[config.mk]
export PLATFORM = ihp-sg13g2
export DESIGN_NAME = snake_dir_ctrl
export DESIGN_NICKNAME = d
export VERILOG_FILES = /design/src/rtl/snake_dir_ctrl.sv
export SDC_FILE = /design/constraint.sdc
export NUM_CORES = 1
export LEC_CHECK = 0
export ABC_AREA = 0
export BUFFER_PORTS_ARGS = -buffer_cell sg13g2_buf_2
export CAP_MARGIN = 0
export CORE_AREA = 24 24 87 90
export CTS_CLUSTER_DIAMETER = 100
export DETAILED_ROUTE_END_ITERATION = 6
export DIE_AREA = 0 0 111 114
export PLACE_DENSITY = 0.32
export SYNTH_ARGS = -nofsm -noshare
export SYNTH_HDL_FRONTEND = slang
export SYNTH_SLANG_ARGS = --single-unit
[constraint.sdc]
create_clock -name clk -period 0.8 [get_ports clk]
set_input_delay 0.12 -clock clk [delete_from_list [all_inputs] [get_ports clk]]
set_output_delay 0.12 -clock clk [all_outputs]
set_load 0.01 [all_outputs]
[src/rtl/snake_dir_ctrl.sv]
// Snake heading controller: edge-detects left/right buttons, queues one relative turn, applies it on tick.
// Optional auto-repeat of a held button is compiled in with `define AUTO_REPEAT_EN.
module snake_dir_ctrl #(
  parameter logic [1:0] INIT_DIR   = 2'b01,
  parameter int         REPEAT_CYC = 25000000,
  parameter int         REPEAT_W   = 25
) (
  input  logic       clk,
  input  logic       rst_n,
  input  logic       btn_l,
  input  logic       btn_r,
  input  logic       tick,
  input  logic       enable,
  output logic [1:0] dir,
  output logic       dir_changed,
  output logic       pend_valid
);

  typedef enum logic [1:0] {
    IDLE   = 2'd0,
    PEND_L = 2'd1,
    PEND_R = 2'd2
  } state_t;

  state_t     r_state;
  state_t     w_state_nxt;
  logic [1:0] r_dir;
  logic [1:0] w_dir_nxt;
  logic       r_dir_chg;
  logic       w_dir_chg_nxt;
  logic       r_prev_l;
  logic       r_prev_r;
  logic       w_rise_l;
  logic       w_rise_r;

  if (REPEAT_CYC < 2 || (REPEAT_CYC - 1) >= (1 << REPEAT_W)) begin : g_bad_param
    $error("snake_dir_ctrl: REPEAT_CYC must be >= 2 and fit in REPEAT_W bits");
  end

  always_ff @(posedge clk or negedge rst_n) begin
    if (!rst_n) begin
      r_prev_l <= 1'b0;
      r_prev_r <= 1'b0;
    end else begin
      r_prev_l <= btn_l;
      r_prev_r <= btn_r;
    end
  end

`ifdef AUTO_REPEAT_EN
  localparam logic [REPEAT_W-1:0] REP_MAX = REPEAT_W'(REPEAT_CYC - 1);

  logic [REPEAT_W-1:0] r_rep_cnt;
  logic                r_syn_l;
  logic                r_syn_r;
  logic                w_one_held;

  assign w_one_held = enable & (btn_l ^ btn_r);
  assign w_rise_l   = (btn_l & ~r_prev_l) | r_syn_l;
  assign w_rise_r   = (btn_r & ~r_prev_r) | r_syn_r;

  // Any rise of the held button (real or synthetic) restarts the repeat period.
  always_ff @(posedge clk or negedge rst_n) begin
    if (!rst_n) begin
      r_rep_cnt <= '0;
      r_syn_l   <= 1'b0;
      r_syn_r   <= 1'b0;
    end else begin
      r_syn_l <= 1'b0;
      r_syn_r <= 1'b0;
      if (!w_one_held || (btn_l & w_rise_l) || (btn_r & w_rise_r)) begin
        r_rep_cnt <= '0;
      end else if (r_rep_cnt == REP_MAX) begin
        r_rep_cnt <= '0;
        r_syn_l   <= btn_l;
        r_syn_r   <= btn_r;
      end else begin
        r_rep_cnt <= r_rep_cnt + 1'b1;
      end
    end
  end
`else
  assign w_rise_l = btn_l & ~r_prev_l;
  assign w_rise_r = btn_r & ~r_prev_r;
`endif

  always_ff @(posedge clk or negedge rst_n) begin
    if (!rst_n) begin
      r_state   <= IDLE;
      r_dir     <= INIT_DIR;
      r_dir_chg <= 1'b0;
    end else begin
      r_state   <= w_state_nxt;
      r_dir     <= w_dir_nxt;
      r_dir_chg <= w_dir_chg_nxt;
    end
  end

  // A tick consumes the old turn first; a rise on the same edge then queues for the next tick.
  always_comb begin
    w_state_nxt   = r_state;
    w_dir_nxt     = r_dir;
    w_dir_chg_nxt = 1'b0;
    if (!enable) begin
      w_state_nxt = IDLE;
    end else begin
      if (tick && (r_state != IDLE)) begin
        w_dir_nxt     = (r_state == PEND_L) ? (r_dir - 2'd1) : (r_dir + 2'd1);
        w_dir_chg_nxt = 1'b1;
        w_state_nxt   = IDLE;
      end
      if (w_rise_l && !w_rise_r) begin
        w_state_nxt = PEND_L;
      end else if (w_rise_r && !w_rise_l) begin
        w_state_nxt = PEND_R;
      end
    end
  end

  assign dir         = r_dir;
  assign dir_changed = r_dir_chg;
  assign pend_valid  = (r_state != IDLE);

endmodule

[ihp-sg13g2_excerpts/config.mk]
# Some lines of ihp-sg13g2/config.mk
# The design's config.mk overrides what is set with ?=.
export DONT_USE_CELLS += \
sg13g2_lgcp_1 \
sg13g2_sighold \
sg13g2_slgcp_1 \
sg13g2_dfrbp_2
export IO_PLACER_V ?= Metal2
export IO_PLACER_H ?= Metal3
export MIN_ROUTING_LAYER    ?= Metal2
export MAX_ROUTING_LAYER    ?= Metal5
[ihp-sg13g2_excerpts/tech.lef]
# Some lines of ihp-sg13g2/lef/sg13g2_tech.lef
LAYER Metal1
  TYPE ROUTING ;
  DIRECTION HORIZONTAL ;
  PITCH 0.42 ;
  WIDTH 0.16 ;
END Metal1
LAYER Metal2
  TYPE ROUTING ;
  DIRECTION VERTICAL ;
  PITCH 0.48 ;
  WIDTH 0.20 ;
END Metal2
LAYER Metal3
  TYPE ROUTING ;
  DIRECTION HORIZONTAL ;
  PITCH 0.42 ;
  WIDTH 0.20 ;
END Metal3
LAYER Metal4
  TYPE ROUTING ;
  DIRECTION VERTICAL ;
  PITCH 0.48 ;
  WIDTH 0.20 ;
END Metal4
LAYER Metal5
  TYPE ROUTING ;
  DIRECTION HORIZONTAL ;
  PITCH 0.42 ;
  WIDTH 0.20 ;
END Metal5
# Some lines of ihp-sg13g2/lef/sg13g2_stdcell.lef
SITE CoreSite
  CLASS CORE ;
  SIZE 0.48 BY 3.78 ;
END CoreSite
[ihp-sg13g2_excerpts/setRC.tcl]
# Some lines of ihp-sg13g2/setRC.tcl
# Resistance in kohm and capacitance in pF, per um of wire. Final timing uses extracted values instead.
set_layer_rc -layer Metal2 -resistance 2.53519E-03 -capacitance 1.69121E-04
set_layer_rc -layer Metal3 -resistance 1.54329E-03 -capacitance 1.82832E-04
set_layer_rc -layer Metal4 -resistance 6.31424E-04 -capacitance 1.66454E-04
set_layer_rc -layer Metal5 -resistance 6.84051E-04 -capacitance 8.57431E-05
set_wire_rc -signal -resistance 2.07259E-03 -capacitance 1.73072E-04
set_wire_rc -clock -resistance 2.48603E-03 -capacitance 1.44812E-04
[ihp-sg13g2_excerpts/cells.lib]
/* Excerpt of the cell library that the flow read, with its values unchanged. It holds, for a
   selection of cell families, the type with the most instances after synthesis. It also covers part
   of the worst setup path after synthesis. Delay tables are given for some arcs of that path, cut
   to the rows and columns near its slews and loads. Where several tables fit an arc's edges, the
   slowest sets its delay; tables that set no delay on this path are left out. Further tables are
   examples, with their first few index points only. Other cells, attributes and tables are omitted.
   */
/* ihp-sg13g2/lib/sg13g2_stdcell_typ_1p20V_25C.lib */
library (sg13g2_stdcell_typ_1p20V_25C) {
  delay_model : table_lookup;
  capacitive_load_unit (1,pf);
  leakage_power_unit : "1pW";
  time_unit : "1ns";
  voltage_unit : "1V";
  nom_temperature : 25;
  nom_voltage : 1.2;
  operating_conditions (sg13g2_stdcell_typ_1p20V_25C) {
    process : 1;
    temperature : 25;
    voltage : 1.2;
  }
  power_lut_template (POWER_7x7ds1) {
    variable_1 : input_transition_time;
    variable_2 : total_output_net_capacitance;
  }
  lu_table_template (TIMING_DELAY_7x7ds1) {
    variable_1 : input_net_transition;
    variable_2 : total_output_net_capacitance;
  }
  power_lut_template (passive_POWER_7x1ds1) {
    variable_1 : input_transition_time;
  }
  cell (sg13g2_a21oi_1) {
    area : 9.072;
    cell_leakage_power : 114.477;
    pin (Y) {
      direction : "output";
      function : "!((A1*A2)+B1)";
      max_capacitance : 0.3;
    }
    pin (A1) {
      direction : "input";
      capacitance : 0.00301392;
    }
    pin (A2) {
      direction : "input";
      capacitance : 0.00304949;
    }
    pin (B1) {
      direction : "input";
      capacitance : 0.00287829;
    }
  }
  cell (sg13g2_dfrbpq_1) {
    area : 48.9888;
    cell_leakage_power : 510.516;
    pin (Q) {
      direction : "output";
      function : "IQ";
      max_capacitance : 0.3;
      timing () {
        related_pin : "CLK";
        timing_sense : non_unate;
        timing_type : rising_edge;
        cell_rise (TIMING_DELAY_7x7ds1) {
          index_1 ("0.0186, 0.0966, 0.174");
          index_2 ("0.001, 0.0234");
          values ( \
            "0.156312, 0.221556", \
            "0.193883, 0.259702", \
            "0.219552, 0.28525" \
          );
        }
      }
    }
    pin (CLK) {
      direction : "input";
      capacitance : 0.00276968;
      internal_power () {
        rise_power (passive_POWER_7x1ds1) {
          index_1 ("0.0186, 0.0966");
          values ( \
            "0.0110468, 0.0106605" \
          );
        }
      }
    }
    pin (D) {
      direction : "input";
      capacitance : 0.00141962;
    }
    pin (RESET_B) {
      direction : "input";
      capacitance : 0.00508666;
    }
    ff (IQ,IQN) {
      clear : "RESET_B'";
      clocked_on : "CLK";
      next_state : "D";
    }
  }
  cell (sg13g2_nand2b_1) {
    area : 9.072;
    cell_leakage_power : 128.618;
    pin (Y) {
      direction : "output";
      function : "!(!A_N*B)";
      max_capacitance : 0.3;
    }
    pin (A_N) {
      direction : "input";
      capacitance : 0.00224218;
    }
    pin (B) {
      direction : "input";
      capacitance : 0.00302537;
    }
  }
  cell (sg13g2_nor2b_1) {
    area : 9.072;
    cell_leakage_power : 130.258;
    pin (Y) {
      direction : "output";
      function : "!(A+!B_N)";
      max_capacitance : 0.3;
      internal_power () {
        related_pin : "B_N";
        rise_power (POWER_7x7ds1) {
          index_1 ("0.0186, 0.0966, 0.174");
          index_2 ("0.001, 0.0234, 0.039");
          values ( \
            "0.00436584, 0.0045332, 0.00452125", \
            "0.00426615, 0.00448037, 0.00457411", \
            "0.00423278, 0.00442954, 0.00443637" \
          );
        }
      }
    }
    pin (A) {
      direction : "input";
      capacitance : 0.00292348;
    }
    pin (B_N) {
      direction : "input";
      capacitance : 0.00226593;
    }
  }
  cell (sg13g2_nor2b_2) {
    area : 12.7008;
    pin (Y) {
      direction : "output";
      function : "!(A+!B_N)";
      max_capacitance : 0.6;
      timing () {
        related_pin : "B_N";
        timing_sense : positive_unate;
        timing_type : combinational;
        cell_rise (TIMING_DELAY_7x7ds1) {
          index_1 ("0.0186, 0.0966");
          index_2 ("0.001, 0.0468");
          values ( \
            "0.0785573, 0.213982", \
            "0.116584, 0.252127" \
          );
        }
      }
    }
    pin (A) {
      direction : "input";
      capacitance : 0.00567165;
    }
    pin (B_N) {
      direction : "input";
      capacitance : 0.00268047;
    }
  }
  cell (sg13g2_o21ai_1) {
    area : 9.072;
    cell_leakage_power : 126.64;
    pin (Y) {
      direction : "output";
      function : "!((A1+A2)*B1)";
      max_capacitance : 0.3;
    }
    pin (A1) {
      direction : "input";
      capacitance : 0.00337155;
    }
    pin (A2) {
      direction : "input";
      capacitance : 0.0033406;
    }
    pin (B1) {
      direction : "input";
      capacitance : 0.00320963;
    }
  }
  cell (sg13g2_or2_1) {
    area : 9.072;
    pin (X) {
      direction : "output";
      function : "(A+B)";
      max_capacitance : 0.3;
      timing () {
        related_pin : "B";
        timing_sense : positive_unate;
        timing_type : combinational;
        cell_rise (TIMING_DELAY_7x7ds1) {
          index_1 ("0.0186, 0.0966");
          index_2 ("0.001, 0.0234, 0.039");
          values ( \
            "0.0521907, 0.117816, 0.161141", \
            "0.0863646, 0.152687, 0.196159" \
          );
        }
      }
    }
    pin (A) {
      direction : "input";
      capacitance : 0.00246875;
    }
    pin (B) {
      direction : "input";
      capacitance : 0.00229712;
    }
  }
  cell (sg13g2_xnor2_1) {
    area : 14.5152;
    pin (Y) {
      direction : "output";
      function : "!(A^B)";
      max_capacitance : 0.3;
      timing () {
        related_pin : "B";
        timing_sense : positive_unate;
        timing_type : combinational;
        when : "A";
        cell_rise (TIMING_DELAY_7x7ds1) {
          index_1 ("0.0186, 0.0966");
          index_2 ("0.001, 0.0234");
          values ( \
            "0.0680719, 0.134896", \
            "0.100331, 0.168662" \
          );
        }
      }
    }
    pin (A) {
      direction : "input";
      capacitance : 0.00562179;
    }
    pin (B) {
      direction : "input";
      capacitance : 0.00508831;
    }
  }
}
# == After elaboration in Yosys (flattened, before gate mapping) ==
# Index checks and enable logic that the tools add are counted.
# totals
register_bits,7
output_inout_bits,4
elab_cells,27
# classes
n_addsub,2
n_eq_ne,2
muxes,7
bitwise_logic,4
n_reduce_logical,7
# op_table
operator,count
2-bit two-way mux,5
4-bit by 1-bit != test with 1-bit output (second input constant),1
1-bit logical AND,3
2-bit by 1-bit adder with 2-bit output (second input constant),1
1-bit AND,2
2-bit by 1-bit == test with 1-bit output (second input constant),1
1-bit zero test,2
1-bit two-way mux,2
1-bit inverter,2
2-bit AND reduction,1
2-bit nonzero test,1
2-bit by 1-bit subtractor with 2-bit output (second input constant),1

# == Depth between registers and ports, before layout ==
# logic_depth
depth_word,7
depth_mapped,3

# == Worst setup path after synthesis ==
# OpenSTA, ideal clock, no wires.
# synth_timing
path_type,reg-to-reg
startpoint,register r_state[1]
endpoint,register r_dir[0] (netlist: dir[0])
setup_time_ps,125
arrival_time_ps,472
slack_ps,203
stages_incl_launch_ff,4
cell_sequence,dfrbpq_1 -> or2_1 -> nor2b_2 -> xnor2_1
# synth_between
elab_chain_len,3
elab_cells_between_ends,5
classes_between,eq/ne: 1; mux: 1; reduce/logical: 3
# synth_rtl
element,line,text
"start, declared",25,state_t r_state;
"start signal, assigned",93,r_state <= w_state_nxt;
2-bit nonzero test,--,
net pend_valid,16,output logic pend_valid
1-bit logical AND,107,if (tick && (r_state != IDLE)) begin
2-bit AND reduction (no source line),--,
"end signal, assigned",94,r_dir <= w_dir_nxt;
"end, declared",27,logic [1:0] r_dir;
# The timed path passes the listed nets, and every way through them passes these cells.
# A chain may end at the register's enable or synchronous reset.

# == Final worst setup path ==
# layout_timing
startpoint,register r_state[1]
endpoint,output port pend_valid
# layout_between
elab_chain_len,1
# layout_rtl
element,line,text
2-bit nonzero test,122,assign pend_valid = (r_state != IDLE);
"end, declared",16,
# No other way between the ends.

# == The excerpt's cells in the synthesized netlist ==
# synth_cells_by_type
cell_type,count,area_um2
dfrbpq_1,7,342.9
nor2b_1,4,36.3
a21oi_1,3,27.2
nand2b_1,3,27.2
o21ai_1,2,18.1
xnor2_1,1,14.5
nor2b_2,1,12.7
or2_1,1,9.1
other types (5),7,63.5
all cells,29,551.6

# == Slew, load and delay along the worst setup path after synthesis ==
# OpenSTA, ideal clock, no wires.
# synth_launch
path_type,reg-to-reg
launch_clock_arrival_ns,0.0000
# synth_arcs
cell_type,pins,edge_in_out,in_slew_ns,fanout,load_cap_pF,arc_delay_ns,out_arrival_ns
dfrbpq_1,CLK->Q,rise->rise,0.0000,4,0.0100,0.1736,0.1736
or2_1,B->X,rise->rise,0.0519,2,0.0127,0.1013,0.2749
nor2b_2,B_N->Y,rise->rise,0.0620,2,0.0065,0.1160,0.3909
xnor2_1,B->Y,rise->rise,0.0476,1,0.0014,0.0813,0.4722
# synth_capture
arrival_time_ns,0.4722
required_ns,0.6755
slack_ns,0.2032

==> metrics <==
Metal3 GRT Util about 2.8%; die area about 0.013 mm²; Seq/Total Area, Yosys approximately 62%; layout cell share with drive strength beyond 1 between 30% and 40%; Synth cell types 13; Tmin final about 0.68 ns; Die X ~110 µm; post-route clock period utilization 84.5%; Mapped Nets 35; Slowest-stage cell, CP dfrbpq_1; final worst slack around 0.12 ns; crit-path leading delay family flip-flops; Min-Delay Path Class in2reg; DP HPWL about 820 µm; post-cts resize count 0; total number of vias approximately 200; CTS Buf Count 3; cell taking the most area after synthesis dfrbpq_1; Initial DRT Pass Iterations 4; clock skew ~0.006 ns; Ys Warns 1; number of global-route vias before repair about 230; peak supply drop 2610 µV; cell area after synthesis between 500 and 600 µm²; Total Routed Length just under 1000 µm; fin nets 49; CP Launch Point r_state[1]; CTS Hold Bufs 0; dpl ws around 0.20 ns; Critical Path AT 0.56 ns; normalized max-slew margin between 90% and 100%; port bufs 9; CTS Sinks 7; Rows 16; Post-Synthesis Cells 29; placer congestion estimate 0.486; Max Fclk approximately 1.5 GHz; initial core utilization ~15%; final hold violations 0; min-delay src btn_r; Setup Crit Path Kind reg2out; clock-pin slew on the worst setup and hold paths approximately 0.05 ns; n_taps 0; P&R area growth vs syn 20.7%; GR peak layer Metal3; Die Ht approximately 110 µm; worst path bufs/invs 1; RSZ-0062 raised after global routing false; max-fanout violation count 0; All-Layer GR Usage between 1 and 1.5%; Worst Tran Pin Value between 0.1 and 0.15 ns; final setup TNS 0 ns; CP Cell Sequence or2_1, buf_2; global-route wire length before repair about 1500 µm; Setup violations, final 0; Longest Clk Path Bufs 2; H-tree depth 1; Max Slew Vio Count 0; detail-routed via count per cell 4.90; Metal4 Track Usage GR 0%; P_leak roughly 0.2 µW; Iteration-0 DRC Markers 8; reg2reg start r_state[1]; grt Metal2 use roughly 2.3%; most common cell after layout, fill and taps aside buf_2; Synth Area per Inst 19.0 µm²; top cell type's share of synthesized area 62.2%; CP required around 0.68 ns; antenna cells 0; power per cell area ~1300 mW/mm²; commonest cells after routing, fill and taps aside 12 x buf_2, 7 x dfrbpq_1, 4 x nor2b_1; CP endpoint kind output port; IO Pins 10; fillers 283; Max Cap Viol 0; Worst Setup Start Kind flop; largest stage delay on the critical path ~0.20 ns; Metal2 WL 420 µm; grt total ovfl 0; WL Metal3 ~550 µm; Yosys reg bits 7; DRC Markers 0; Setup Buffers After CTS 0; Clock Tree Root buf_2; ANT nets after route 0; DR WL Metal4 0 µm; CTS tree built; Clock Latency Late Sink roughly 0.15 ns; status finished, final reports clean; post-DR wirelength/cell 23.2 µm; largest net degree at the start of global routing 8; number of antenna violations at the first check in global routing 0; peak fanout along the critical path 4; CORE AREA approximately 0.0038 mm²; top cells by area, synth dfrbpq_1 62%, nor2b_1 6.6%, a21oi_1 4.9%, nand2b_1 4.9%, o21ai_1 3.3%
## cell usage after synthesis
cell type  n
o21ai_1    2
nand2b_1   3
inv_1      2
or2_1      1
nand3b_1   1
dfrbpq_1   7
nor2b_1    4
nand2_1    2
nand2_2    1
xor2_1     1
xnor2_1    1
a21oi_1    3
nor2b_2    1
## metrics by stage
step / instance area (µm²) / hold WS [ns] / instances / util [%] / power, µW
global placement: 633 / 0.225 / 38 / 16.7 / 723
floorplan: 552 / 0.152 / 29 / - / 646
global route: 666 / 0.0450 / 42 / 17.5 / 911
finish: 666 / 0.0589 / 42 / 17.5 / 868
CTS: 666 / 0.0558 / 42 / 17.5 / 879
detailed placement: 633 / 0.226 / 38 / 16.7 / 719
## where the power goes
| part | total [µW] | internal [µW] | switching [µW] |
|---|---|---|---|
| clock | 162 | 77.8 | 84.0 |
| combinational | 133 | 74.9 | 57.8 |
| sequential | 573 | 548 | 25.2 |
| total | 868 | 701 | 167 |
## worst paths after layout
| check | to | cells past startpoint | slack, ns |
|---|---|---|---|
| setup / recovery | pend_valid | 2 | 0.12 |
| hold / removal | r_prev_r | 1 | 0.06 |
| setup reg to reg | dir[0] | 3 | 0.18 |
| hold reg to reg | dir[1] | 1 | 0.28 |
| max in group asynchronous | dir_changed | 1 | 0.56 |
| min in group asynchronous | r_prev_r | 1 | 0.21 |
## flip-flops by register name, indices dropped and copies added, names as in the netlist
register     count
dir              2
r_state          2
dir_changed      1
r_prev_l         1
r_prev_r         1
## routing by layer
layer / vias up / share of wire [%]
Metal1: 123 / -
Metal2: 83 / 43
Metal3: 0 / 57
Metal4: 0 / 0
Metal5: - / 0
## cells by family (layout without fill, tap and decap cells)
| group | after synthesis | in the layout | synth area share, % |
|---|---|---|---|
| compound gates | 5 | 5 | 8.22 |
| flops | 7 | 7 | 62.2 |
| simple gates | 13 | 13 | 22.4 |
| buf+inv | 2 | 15 | 1.97 |
| xor+xnor | 2 | 2 | 5.26 |
## layout make-up
cell class                      instances  area, µm²  share of cell area, %
Timing Repair Buffer                    9       81.6                   12.3
Inverter                                2       10.9                   1.63
Multi-Input combinational cell         20        198                   29.7
Clock inverter                          1       5.44                  0.817
Clock buffer                            3       27.2                   4.09
Sequential cell                         7        343                   51.5
Power figures use the tool's default switching activity.
